**config.mk**
```make
export PLATFORM = ihp-sg13g2
export DESIGN_NAME = pipeline_hazard_ctrl
export DESIGN_NICKNAME = d
export VERILOG_FILES = /design/src/rtl/pipeline_hazard_ctrl.sv
export SDC_FILE = /design/constraint.sdc
export NUM_CORES = 1
export LEC_CHECK = 0
export CORE_AREA = 30 30 93 96
export DETAILED_ROUTE_END_ITERATION = 6
export DIE_AREA = 0 0 123 126
export DONT_BUFFER_PORTS = 1
export PLACE_DENSITY = 0.4
export SLEW_MARGIN = 20
export SYNTH_ARGS = -nofsm -noshare
export SYNTH_HDL_FRONTEND = slang
export SYNTH_SLANG_ARGS = --single-unit
export TNS_END_PERCENT = 20
```
**constraint.sdc**
```tcl
create_clock -name CLK -period 1.1 [get_ports CLK]
set_input_delay 0 -clock CLK [delete_from_list [all_inputs] [get_ports CLK]]
set_output_delay 0 -clock CLK [all_outputs]
set_load 0.03 [all_outputs]
```
**src/rtl/pipeline_hazard_ctrl.sv**
```systemverilog
// Load-use stall / taken-branch flush controller for a 5-stage MIPS pipeline.
// Optional macro HAZARD_STATS_EN adds saturating stall/flush cycle counters.
//
// state | meaning
// RUN   | normal flow; resolves branch (priority) or load-use hazard
// STALL | holding PC and IF/ID while bubbles enter ID/EX
// FLUSH | squashing wrong-path instructions in IF/ID and ID/EX
module pipeline_hazard_ctrl #(
  parameter int unsigned LOAD_STALL_CYCLES = 1,
  parameter int unsigned FLUSH_CYCLES      = 1
) (
  input  logic        CLK,
  input  logic        RST_N,
  input  logic [31:0] Instr_ifid,
  input  logic        memread_idex,
  input  logic [4:0]  rt_idex,
  input  logic        branch_taken_ex,
  output logic        pc_write,
  output logic        ifid_write,
  output logic        ifid_flush,
  output logic        idex_flush,
  output logic [1:0]  state,
  output logic [31:0] stall_count,
  output logic [31:0] flush_count
);

  typedef enum logic [1:0] {
    RUN   = 2'd0,
    STALL = 2'd1,
    FLUSH = 2'd2
  } state_t;

  localparam logic [2:0] STALL_RELOAD = 3'(LOAD_STALL_CYCLES - 1);
  localparam logic [2:0] FLUSH_RELOAD = 3'(FLUSH_CYCLES - 1);

  state_t     state_q, state_d;
  logic [2:0] cnt_q, cnt_d;
  logic       hazard;
  logic       pc_w, ifid_w, ifid_f, idex_f;
  logic [4:0] rs_ifid, rt_ifid;
  logic       unused_instr_bits;

  assign rs_ifid           = Instr_ifid[25:21];
  assign rt_ifid           = Instr_ifid[20:16];
  assign unused_instr_bits = ^{Instr_ifid[31:26], Instr_ifid[15:0]};

  assign hazard = memread_idex && (rt_idex != 5'd0) &&
                  ((rt_idex == rs_ifid) || (rt_idex == rt_ifid));

  always_ff @(posedge CLK or negedge RST_N) begin
    if (!RST_N) begin
      state_q <= RUN;
      cnt_q   <= 3'd0;
    end else begin
      state_q <= state_d;
      cnt_q   <= cnt_d;
    end
  end

  always_comb begin
    state_d = state_q;
    cnt_d   = cnt_q;
    pc_w    = 1'b1;
    ifid_w  = 1'b1;
    ifid_f  = 1'b0;
    idex_f  = 1'b0;
    case (state_q)
      RUN: begin
        if (branch_taken_ex) begin
          ifid_f = 1'b1;
          idex_f = 1'b1;
          if (FLUSH_CYCLES > 1) begin
            state_d = FLUSH;
            cnt_d   = FLUSH_RELOAD;
          end
        end else if (hazard) begin
          pc_w   = 1'b0;
          ifid_w = 1'b0;
          idex_f = 1'b1;
          if (LOAD_STALL_CYCLES > 1) begin
            state_d = STALL;
            cnt_d   = STALL_RELOAD;
          end
        end
      end
      STALL: begin
        pc_w   = 1'b0;
        ifid_w = 1'b0;
        idex_f = 1'b1;
        // A zero count can only come from a corrupted state; fall back to RUN.
        if (cnt_q <= 3'd1) begin
          state_d = RUN;
          cnt_d   = 3'd0;
        end else begin
          cnt_d = cnt_q - 3'd1;
        end
      end
      FLUSH: begin
        ifid_f = 1'b1;
        idex_f = 1'b1;
        if (cnt_q <= 3'd1) begin
          state_d = RUN;
          cnt_d   = 3'd0;
        end else begin
          cnt_d = cnt_q - 3'd1;
        end
      end
      default: begin
        state_d = RUN;
        cnt_d   = 3'd0;
      end
    endcase
  end

  // Reset forces hold-and-bubble on the buffers regardless of FSM contents.
  assign pc_write   = RST_N & pc_w;
  assign ifid_write = RST_N & ifid_w;
  assign ifid_flush = ~RST_N | ifid_f;
  assign idex_flush = ~RST_N | idex_f;
  assign state      = RST_N ? state_q : RUN;

`ifdef HAZARD_STATS_EN
  logic [31:0] stall_cnt_q, flush_cnt_q;

  always_ff @(posedge CLK or negedge RST_N) begin
    if (!RST_N) begin
      stall_cnt_q <= 32'd0;
      flush_cnt_q <= 32'd0;
    end else begin
      if (!pc_write && (stall_cnt_q != 32'hFFFF_FFFF)) stall_cnt_q <= stall_cnt_q + 32'd1;
      if (ifid_flush && (flush_cnt_q != 32'hFFFF_FFFF)) flush_cnt_q <= flush_cnt_q + 32'd1;
    end
  end

  assign stall_count = stall_cnt_q;
  assign flush_count = flush_cnt_q;
`else
  assign stall_count = 32'd0;
  assign flush_count = 32'd0;
`endif

endmodule

```
After elaboration in Yosys (flattened, before gate mapping). Index checks and enable logic that the tools add are counted. Widths: inputs -> output; s select.

Register bits: 5. Input port bits: 41. Logic and storage cells: 34. Output and inout bits: 70.

Equality and inequality tests: 5. Muxes and demuxes: 13. Order comparisons: 1. $add $sub $neg: 1. Bitwise operators: 5. Reductions and logical operators: 7.

Operators with widths (count): $eq 5x5->1 (2); $pmux 1 s2 (3); $pmux 3 s2 (1); $mux 1 (5); $reduce_bool 5->1 (1); $mux 2 (2); $pmux 2 s2 (1); $le 3x1->1 const B (1); $mux 3 (1); $sub 3x1->3 const B (1); $eq 2x1->1 const B (1); $eq 2x2->1 const B (1); $logic_and 1x1->1 (2); $logic_not 2->1 (1); $ne 2x1->1 const B (1); $not 1->1 (2); $or 1x1->1 (2); $reduce_and 2->1 (1); $reduce_or 2->1 (1); $and 1x1->1 (1); $logic_or 1x1->1 (1).

Depth between registers and ports, before layout. Gate-level depths: netlist of run 1.

Depth in word-level cells: 7. Gate-level depth with buffers: 6. Mapped depth without buffers: 5.

Worst setup path before layout of run 1. OpenSTA, ideal clock, no wires.

Path kind: input-to-output. Start point: in rt_idex[1]. End point: out pc_write. Path slack: 302 ps. Arrival time: 798 ps. Data required time: 1100 ps. Stages on the path: 5. Path buffers: 1. Path through: or4_1 > o21ai_1 > a21oi_2 > a21oi_1 > buf_1.

Longest elaborated chain between the ends: 7. Elaborated cells on any way between the ends: 10. Classes of those cells: 2 x eq/ne; 3 x mux; 1 x bitwise; 4 x reduce/logical.

RTL lines: start, declared (RTL line 16) `input logic [4:0] rt_idex,`; $eq 5x5->1 or $reduce_bool 5->1 (tied branches) (RTL line 48, 47); $logic_or 1x1->1 or $logic_and 1x1->1 (tied branches) (RTL line 48, 47); $logic_and 1x1->1 (*) (RTL line 47) `assign hazard = memread_idex && (rt_idex != 5'd0) &&`; $mux 1 (*) (2 in series); $pmux 1 s2 (*); $and 1x1->1 (*); end, declared (RTL line 18) `output logic pc_write,`.

Every way passes the cells marked *; elsewhere a longest branch is shown, timed or not.

Worst setup path after layout of run 1. Ends and elaborated chain as after synthesis.

==> results of run 1 <==
## cell type report
type | count | area (um^2) | share of cell area
inverters | 2 | 10.89 | 0.01439
multi-input cells | 20 | 259.5 | 0.3429
tie cells | 66 | 479.0 | 0.6331
repair buffers | 1 | 7.258 | 0.009592
## final timing paths
kind	from	endpoint	slack [ns]	depth (start not counted)
setup / recovery	rt_idex[1]	pc_write	0.42	5
hold / removal	RST_N	ifid_flush	0.12	1
## cells in the mapped netlist (all sizes together)
cell type  instances
a21oi              2
buf               67
inv                2
nand2              1
nand3              2
nor3               2
o21ai              1
or2                1
or4                1
tielo              1
xnor2              4
xor2               6
## kinds of logic after synthesis
family / after synthesis / synth area share
compound gates: 3 / 0.04276
xor+xnor: 10 / 0.1900
buf+inv: 69 / 0.6508
other cells: 1 / 0.009501
simple gates: 7 / 0.1069
## per-stage QoR
| step | utilization | power [mW] | std cells | instance area (um^2) | hold slack (ns) |
|---|---|---|---|---|---|
| 2_1_floorplan | - | 0.2117 | 155 | 1236 | 0.1046 |
| 3_3_place_gp | 0.1887 | 0.1678 | 89 | 756.6 | 0.1247 |
| 3_5_place_dp | 0.1887 | 0.1681 | 89 | 756.6 | 0.1248 |
| 4_1_cts | 0.1887 | 0.1682 | 89 | 756.6 | 0.1245 |
| 5_1_grt | 0.1887 | 0.2018 | 89 | 756.6 | 0.1261 |
| 6_report | 0.1887 | 0.1866 | 89 | 756.6 | 0.1186 |
## layer usage
metal,vias up,track usage,share of wire
Metal1,141,-,-
Metal2,108,0.06752,0.55
Metal3,0,0.04390,0.45
Metal4,0,0,0
Metal5,-,0,0
## power by group through the flow
stage,sequential [mW],clock (mW),combinational [mW]
5_1_grt,0,0,0.202
3_3_place_gp,0,0,0.168
3_5_place_dp,0,0,0.168
4_1_cts,0,0,0.168
2_1_floorplan,0,0,0.212
==> flow_summary.json, run 1 <==
{
  "outcome": "completed",
  "slowest_stage": "buf_1",
  "setup_slack_ns": 0.4205,
  "synth_cell_types": 13,
  "p_per_area_mw_per_mm2": 246.7,
  "seqPwrFrac": 0,
  "grt_pass1_vias": 312,
  "nets": 132,
  "antenna_found_initial": 0,
  "globalplace.congestion": 0.5740,
  "ys_top_cells_by_area": "buf_1 64%, xor2_1 11%, xnor2_1 7.6%",
  "seq_area_um2": 0,
  "drv_fanout": 0,
  "p_sw_frac": 0.9053,
  "p_leak_nw": 200.3,
  "startpoint_type": "input pin",
  "n_antenna_cell": 0,
  "irDropWorstVdd_v": 0.001500,
  "drcViolationCount": 0,
  "die_x_um": 123,
  "cts_hold_buffers": 0,
  "slew_viol_final": 0,
  "pwr-share-comb": 0.999,
  "dp_hpwl_um": 3275,
  "layout_common_cells": "66 x tielo, 6 x xor2_1, 4 x xnor2_1",
  "fillers": 308,
  "dieHeight_um": 126,
  "start_util": 0.1905,
  "wl_metal4_um": 0,
  "ctsResizeCount": 0,
  "maxCapViolCount": 0,
  "path_buf_inv": 1,
  "fmax_mhz": 1472,
  "tap_cells": 0,
  "viasPerCell": 2.798,
  "ys_seq_area_frac": 0,
  "setup_viol": 0,
  "comb-power_mw": 0.186,
  "worst-endpoint-arrival_ns": 0.68,
  "die_area_mm2": 0.01550,
  "dpl_worst_slack_ns": 0.4059,
  "grt_pass1_wl_um": 4010,
  "cp.required_ns": 1.10,
  "setup_tns_ns": 0,
  "drt-pass1-iter-count": 3,
  "clock_buffers": 0,
  "hold_viol": 0,
  "area_growth_pct": -0.9500,
  "worstPathMaxFanout": 3,
  "p_seq_mw": 0,
  "grt_setup_unrepaired": "no",
  "fin_crit_sh": 0.6177,
  "vias": 249,
  "yosysWarningCount": 1,
  "top_power_group": "combinational logic",
  "worst_slew_pin_slew_ns": 0.2663,
  "io_buffers": 0,
  "intPower_mw": 0.01748,
  "min_path_type": "in2out",
  "pin_count": 111,
  "routedWlPerCell_um": 37.12,
  "overflow": 0,
  "drive_above_1_share": 0.03371,
  "postRouteAntennaNets": 0,
  "grt_max_degree": 4,
  "synth_top_area_cell": "buf_1",
  "metal3_length_um": 1489,
  "drt_iter0_markers": 9,
  "totalWireLength_um": 3304,
  "syn_avg_cell_area_um2": 8.487,
  "criticalPathCategory": "in2out",
  "rows": 17,
  "critPathTopFamily": "compound AO/OA/AOI/OAI gates",
  "core_mm2": 0.004010,
  "mostFrequentLayoutCell": "tielo",
  "synth_top_area_share": 0.6366,
  "grtUsageTotal": 0.02712,
  "cp_cell_sequence": "or4_1 > o21ai_1 > a21oi_2 > a21oi_1 > buf_1",
  "syn-cell-area_um2": 763.9,
  "synthCells": 90,
  "seq_cell_count": 0,
  "end_kind": "primary output",
  "p_sw_mw": 0.1689,
  "slew_headroom": 0.8938,
  "crit_path_max_incr_delay_ns": 0.24,
  "postCtsSetupRepairBufs": 0,
  "period_needed_ns": 0.6795,
  "metal2_length_um": 1815
}
No activity file was read; power rests on OpenSTA's default activity.
==> run 2: changes to the inputs <==
==> constraint.sdc (replaced) <==
create_clock -name CLK -period 0.8 [get_ports CLK]
set_input_delay 0 -clock CLK [delete_from_list [all_inputs] [get_ports CLK]]
set_output_delay 0 -clock CLK [all_outputs]
set_load 0.03 [all_outputs]
==> run 2 against run 1 <==
Net effect: wire length is 0.91% higher; global-route usage barely moved; largest power group unchanged; non-clock buffer count increased by 1; first-iteration DRC count is the same; critical path depth grew 1; die area did not move; cell area rose by 1.2%; core utilization up 0.23 points; total power increased by 39%.
==> flow_summary.json, run 2 (synthesis results as in run 1) <==
{
  "postCtsSetupRepairBufs": 0,
  "drt-pass1-iter-count": 3,
  "drcViolationCount": 0,
  "startpoint_type": "input pin",
  "drv_fanout": 0,
  "setup_viol": 0,
  "dp_hpwl_um": 3293,
  "pwr-share-comb": 0.999,
  "seqPwrFrac": 0,
  "maxCapViolCount": 0,
  "start_util": 0.1905,
  "drive_above_1_share": 0.04444,
  "cts_hold_buffers": 0,
  "drt_iter0_markers": 9,
  "criticalPathCategory": "in2out",
  "area_growth_pct": 0.2376,
  "p_leak_nw": 202.1,
  "min_path_type": "in2out",
  "slew_headroom": 0.9387,
  "comb-power_mw": 0.259,
  "metal3_length_um": 1497,
  "n_antenna_cell": 0,
  "routedWlPerCell_um": 37.04,
  "end_kind": "primary output",
  "setup_tns_ns": 0,
  "p_per_area_mw_per_mm2": 337.9,
  "layout_common_cells": "66 x tielo, 6 x xor2_1, 4 x xnor2_1",
  "fillers": 297,
  "io_buffers": 0,
  "dieHeight_um": 126,
  "irDropWorstVdd_v": 0.001026,
  "p_sw_mw": 0.2331,
  "mostFrequentLayoutCell": "tielo",
  "slew_viol_final": 0,
  "intPower_mw": 0.02545,
  "top_power_group": "combinational logic",
  "die_area_mm2": 0.01550,
  "ctsResizeCount": 0,
  "tap_cells": 0,
  "vias": 259,
  "p_seq_mw": 0,
  "seq_cell_count": 0,
  "fin_crit_sh": 0.7826,
  "overflow": 0,
  "hold_depth": 2,
  "final_util": 0.1910,
  "clock_buffers": 0,
  "rows": 17,
  "postRouteAntennaNets": 0,
  "grt_pass1_wl_um": 3960,
  "totalWireLength_um": 3334,
  "dpl_worst_slack_ns": 0.1720,
  "core_mm2": 0.004010,
  "grt_pass1_vias": 294,
  "holdPathEnd": "ifid_flush",
  "worstPathMaxFanout": 3,
  "period_needed_ns": 0.6261,
  "die_x_um": 123,
  "wl_metal4_um": 0,
  "worst_slew_pin_slew_ns": 0.1538,
  "seq_area_um2": 0,
  "pin_count": 111,
  "hold_viol": 0,
  "grt_max_degree": 4,
  "p_sw_frac": 0.9009,
  "viasPerCell": 2.878,
  "setup_slack_ns": 0.1739,
  "metal2_length_um": 1836,
  "antenna_found_initial": 0,
  "grt_setup_unrepaired": "no",
  "min-delay-start": "RST_N",
  "outcome": "completed",
  "cp.required_ns": 0.80,
  "grtUsageTotal": 0.02700,
  "whs_ns": 0.1904,
  "worst-endpoint-arrival_ns": 0.63,
  "fmax_mhz": 1597,
  "globalplace.congestion": 0.5736,
  "totalPowerFinal_mw": 0.2587,
  "nets": 133
}
[run 2: changes by cell type in the layout (fill, tap and decap cells not counted), sizes merged]
cell / previous run / this run
buf: 1 / 2
[run 2: power by group through the flow]
| stage | clock (mW) | sequential [mW] | combinational, mW |
|---|---|---|---|
| 2_1_floorplan | 0 | 0 | 0.291 |
| 3_3_place_gp | 0 | 0 | 0.232 |
| 3_5_place_dp | 0 | 0 | 0.233 |
| 4_1_cts | 0 | 0 | 0.233 |
| 5_1_grt | 0 | 0 | 0.278 |
[run 2: layout make-up]
cell class / count / area [um^2] / share of cell area
tie cells: 66 / 479.0 / 0.6256
repair buffers: 2 / 16.33 / 0.02133
multi-input cells: 20 / 259.5 / 0.3389
inverters: 2 / 10.89 / 0.01422
[run 2: stage by stage]
step / cells / cell area [um^2]
finish: 90 / 765.7
global route: 90 / 765.7
CTS: 90 / 765.7
detailed placement: 90 / 765.7
global placement: 90 / 765.7
floorplan: 155 / 1236
[run 2: worst max-delay path: stages]
cell	delay (ns)
xor2_1	0.10
nor3_2	0.10
nand3_1	0.10
a21oi_2	0.10
a21oi_1	0.07
buf_2	0.16
[run 2: worst max path at each step]
stage / startpoint / to
after floorplan: rt_idex[1] / pc_write
after global placement: rt_idex[4] / ifid_write
after detailed placement: rt_idex[4] / ifid_write
after CTS: rt_idex[4] / ifid_write
after global routing: rt_idex[2] / pc_write
final: rt_idex[4] / ifid_write
[run 2: per-layer routing]
metal | vias to the layer above | global-route usage | share of wire
Metal5 | - | 0 | 0
Metal4 | 0 | 0 | 0
Metal3 | 0 | 0.04345 | 0.45
Metal2 | 116 | 0.06752 | 0.55
Metal1 | 143 | - | -
==> run 3: changes to the inputs <==
--- a/config.mk
+++ b/config.mk
@@ -5,11 +5,12 @@
 export SDC_FILE = /design/constraint.sdc
 export NUM_CORES = 1
 export LEC_CHECK = 0
+export ABC_AREA = 1
 export CORE_AREA = 30 30 93 96
 export DETAILED_ROUTE_END_ITERATION = 6
 export DIE_AREA = 0 0 123 126
 export DONT_BUFFER_PORTS = 1
-export PLACE_DENSITY = 0.4
+export PLACE_DENSITY = 0.42
 export SLEW_MARGIN = 20
 export SYNTH_ARGS = -nofsm -noshare
 export SYNTH_HDL_FRONTEND = slang
==> run 3 against run 2 <==
Net effect: sequential share of layout area unchanged; first-iteration DRC count is 33% higher; total power rose by 3.9%; synthesized cell count up 13%; global-route usage grew 0.18 points; die area unchanged; cell count rose by 13%; wire length is 2.8% higher; via count rose by 14%; worst setup slack better by 0.047 ns; critical endpoint unchanged.
==> flow_summary.json, run 3 <==
{
  "final_cells": 102,
  "path_depth": 9,
  "path_buf_inv": 2,
  "cp.required_ns": 0.80,
  "p_sw_frac": 0.8772,
  "critPathTopFamily": "simple AND/OR/NAND/NOR gates",
  "maxCapViolCount": 0,
  "dieHeight_um": 126,
  "mostFrequentLayoutCell": "tielo",
  "postCtsSetupRepairBufs": 0,
  "ys_top_cells_by_area": "buf_1 59%, xnor2_1 8.8%, nand2_1 5.3%",
  "grt_pass1_vias": 383,
  "ctsResizeCount": 0,
  "routedWlPerCell_um": 33.60,
  "fin_area_um2": 831.0,
  "area_growth_pct": 0.2188,
  "slew_headroom": 0.9424,
  "outcome": "completed",
  "irDropWorstVdd_v": 0.0007597,
  "vias": 294,
  "fmax_mhz": 1727,
  "pin_count": 111,
  "startpoint_type": "input pin",
  "end_kind": "primary output",
  "p_leak_nw": 197.6,
  "slew_viol_final": 0,
  "setup_tns_ns": 0,
  "n_antenna_cell": 0,
  "drv_fanout": 0,
  "overflow": 0,
  "drive_above_1_share": 0.07843,
  "p_per_area_mw_per_mm2": 323.6,
  "io_buffers": 0,
  "p_seq_mw": 0,
  "yosysWarningCount": 1,
  "pwr-share-comb": 0.999,
  "cp_cell_sequence": "inv_1 > nor2_1 > nor2_1 > nand3_1 > nor2b_2 > nor2_2 > nor3_2 > nor2b_1 > buf_2",
  "tap_cells": 0,
  "hold_depth": 2,
  "worst_slew_pin_slew_ns": 0.1445,
  "drcViolationCount": 0,
  "grt_pass1_wl_um": 4377,
  "comb-power_mw": 0.269,
  "viasPerCell": 2.882,
  "min_path_type": "in2out",
  "ys_top_cells_by_count": "67 x buf_1, 6 x nand2_1, 5 x nor2_1, 5 x xnor2_1",
  "place_area_um2": 831.0,
  "p_sw_mw": 0.2359,
  "drt_iter0_markers": 12,
  "ys_seq_area_frac": 0,
  "die_area_mm2": 0.01550,
  "clock_buffers": 0,
  "slowest_stage": "buf_2",
  "top_power_group": "combinational logic",
  "antenna_found_initial": 0,
  "synthCells": 102,
  "synth_top_area_cell": "buf_1",
  "min-delay-start": "branch_taken_ex",
  "globalplace.congestion": 0.5779,
  "core_mm2": 0.004010,
  "worst-endpoint-arrival_ns": 0.58,
  "nets": 145,
  "die_x_um": 123,
  "setup_viol": 0,
  "cpMostUsedCell": "nor2_1",
  "dp_cells": 102,
  "layout_common_cells": "66 x tielo, 6 x nand2_1, 5 x xnor2_1, 5 x nor2_1",
  "drt-pass1-iter-count": 4,
  "seq_area_um2": 0,
  "worstPathMaxFanout": 2,
  "hold_viol": 0,
  "cts_hold_buffers": 0,
  "postRouteAntennaNets": 0,
  "grtUsageTotal": 0.02880,
  "synth.most_common_cell": "buf_1",
  "syn-cell-area_um2": 829.2,
  "syn_avg_cell_area_um2": 8.129,
  "crit_path_max_incr_delay_ns": 0.15,
  "grt_max_degree": 5,
  "fillers": 298,
  "criticalPathCategory": "in2out",
  "totalWireLength_um": 3427,
  "fin_crit_sh": 0.7236,
  "holdPathEnd": "ifid_flush",
  "rows": 17,
  "multiInputGateArea_um2": 310.3,
  "synth_top_area_share": 0.5864,
  "grt_setup_unrepaired": "no",
  "start_util": 0.2068,
  "synth_cell_types": 17,
  "seq_cell_count": 0,
  "intPower_mw": 0.03282,
  "seqPwrFrac": 0,
  "period_needed_ns": 0.5789
}
==> run 3: changes by cell type in the layout (fill, tap and decap cells not counted), sizes merged <==
cell	delta
a21oi	-2
nand2b	+1
xnor2	+1
inv	+2
xor2	-4
nor4	+1
nor2	+6
or2	-1
nor3	-1
nor2b	+4
nand2	+6
or4	-1
==> run 3: worst max-delay path by stage <==
stage                   startpoint          to
finish              Instr_ifid[17]  ifid_write
global route        Instr_ifid[17]  idex_flush
CTS                 Instr_ifid[17]  ifid_write
detailed placement  Instr_ifid[17]  ifid_write
global placement    Instr_ifid[17]  ifid_write
floorplan           Instr_ifid[17]    pc_write
==> run 3: stage by stage <==
step	util	power (mW)	setup slack, ns	hold slack [ns]
2_1_floorplan	-	0.3010	0.06154	0.1245
3_3_place_gp	0.2072	0.2445	0.2058	0.1567
3_5_place_dp	0.2072	0.2451	0.1970	0.1563
4_1_cts	0.2072	0.2452	0.1954	0.1558
5_1_grt	0.2072	0.2954	0.07568	0.1601
6_report	0.2072	0.2689	0.2211	0.1497
==> run 3: cell type report <==
class,count,area share
tie,66,0.5764
timing repair buffer,2,0.01965
multi-input combinational,30,0.3734
inverter,4,0.03057
==> run 3: logic make-up (layout without fill, tap and decap cells) <==
group	Yosys count	count (layout)	share of synthesized area
buf+inv	71	6	0.6171
simple gates	22	22	0.2407
xor+xnor	7	7	0.1225
other cells	1	66	0.008753
compound gates	1	1	0.01094
==> run 3: power groups by stage <==
stage	sequential (mW)	clock, mW	combinational [mW]
5_1_grt	0	0	0.295
3_5_place_dp	0	0	0.245
3_3_place_gp	0	0	0.245
4_1_cts	0	0	0.245
2_1_floorplan	0	0	0.301
==> run 3: per-layer routing <==
| layer | wire length (um) | track usage |
|---|---|---|
| Metal2 | 1792 | 0.06932 |
| Metal3 | 1634 | 0.04840 |
| Metal4 | 0 | 0 |
| Metal5 | 0 | 0 |
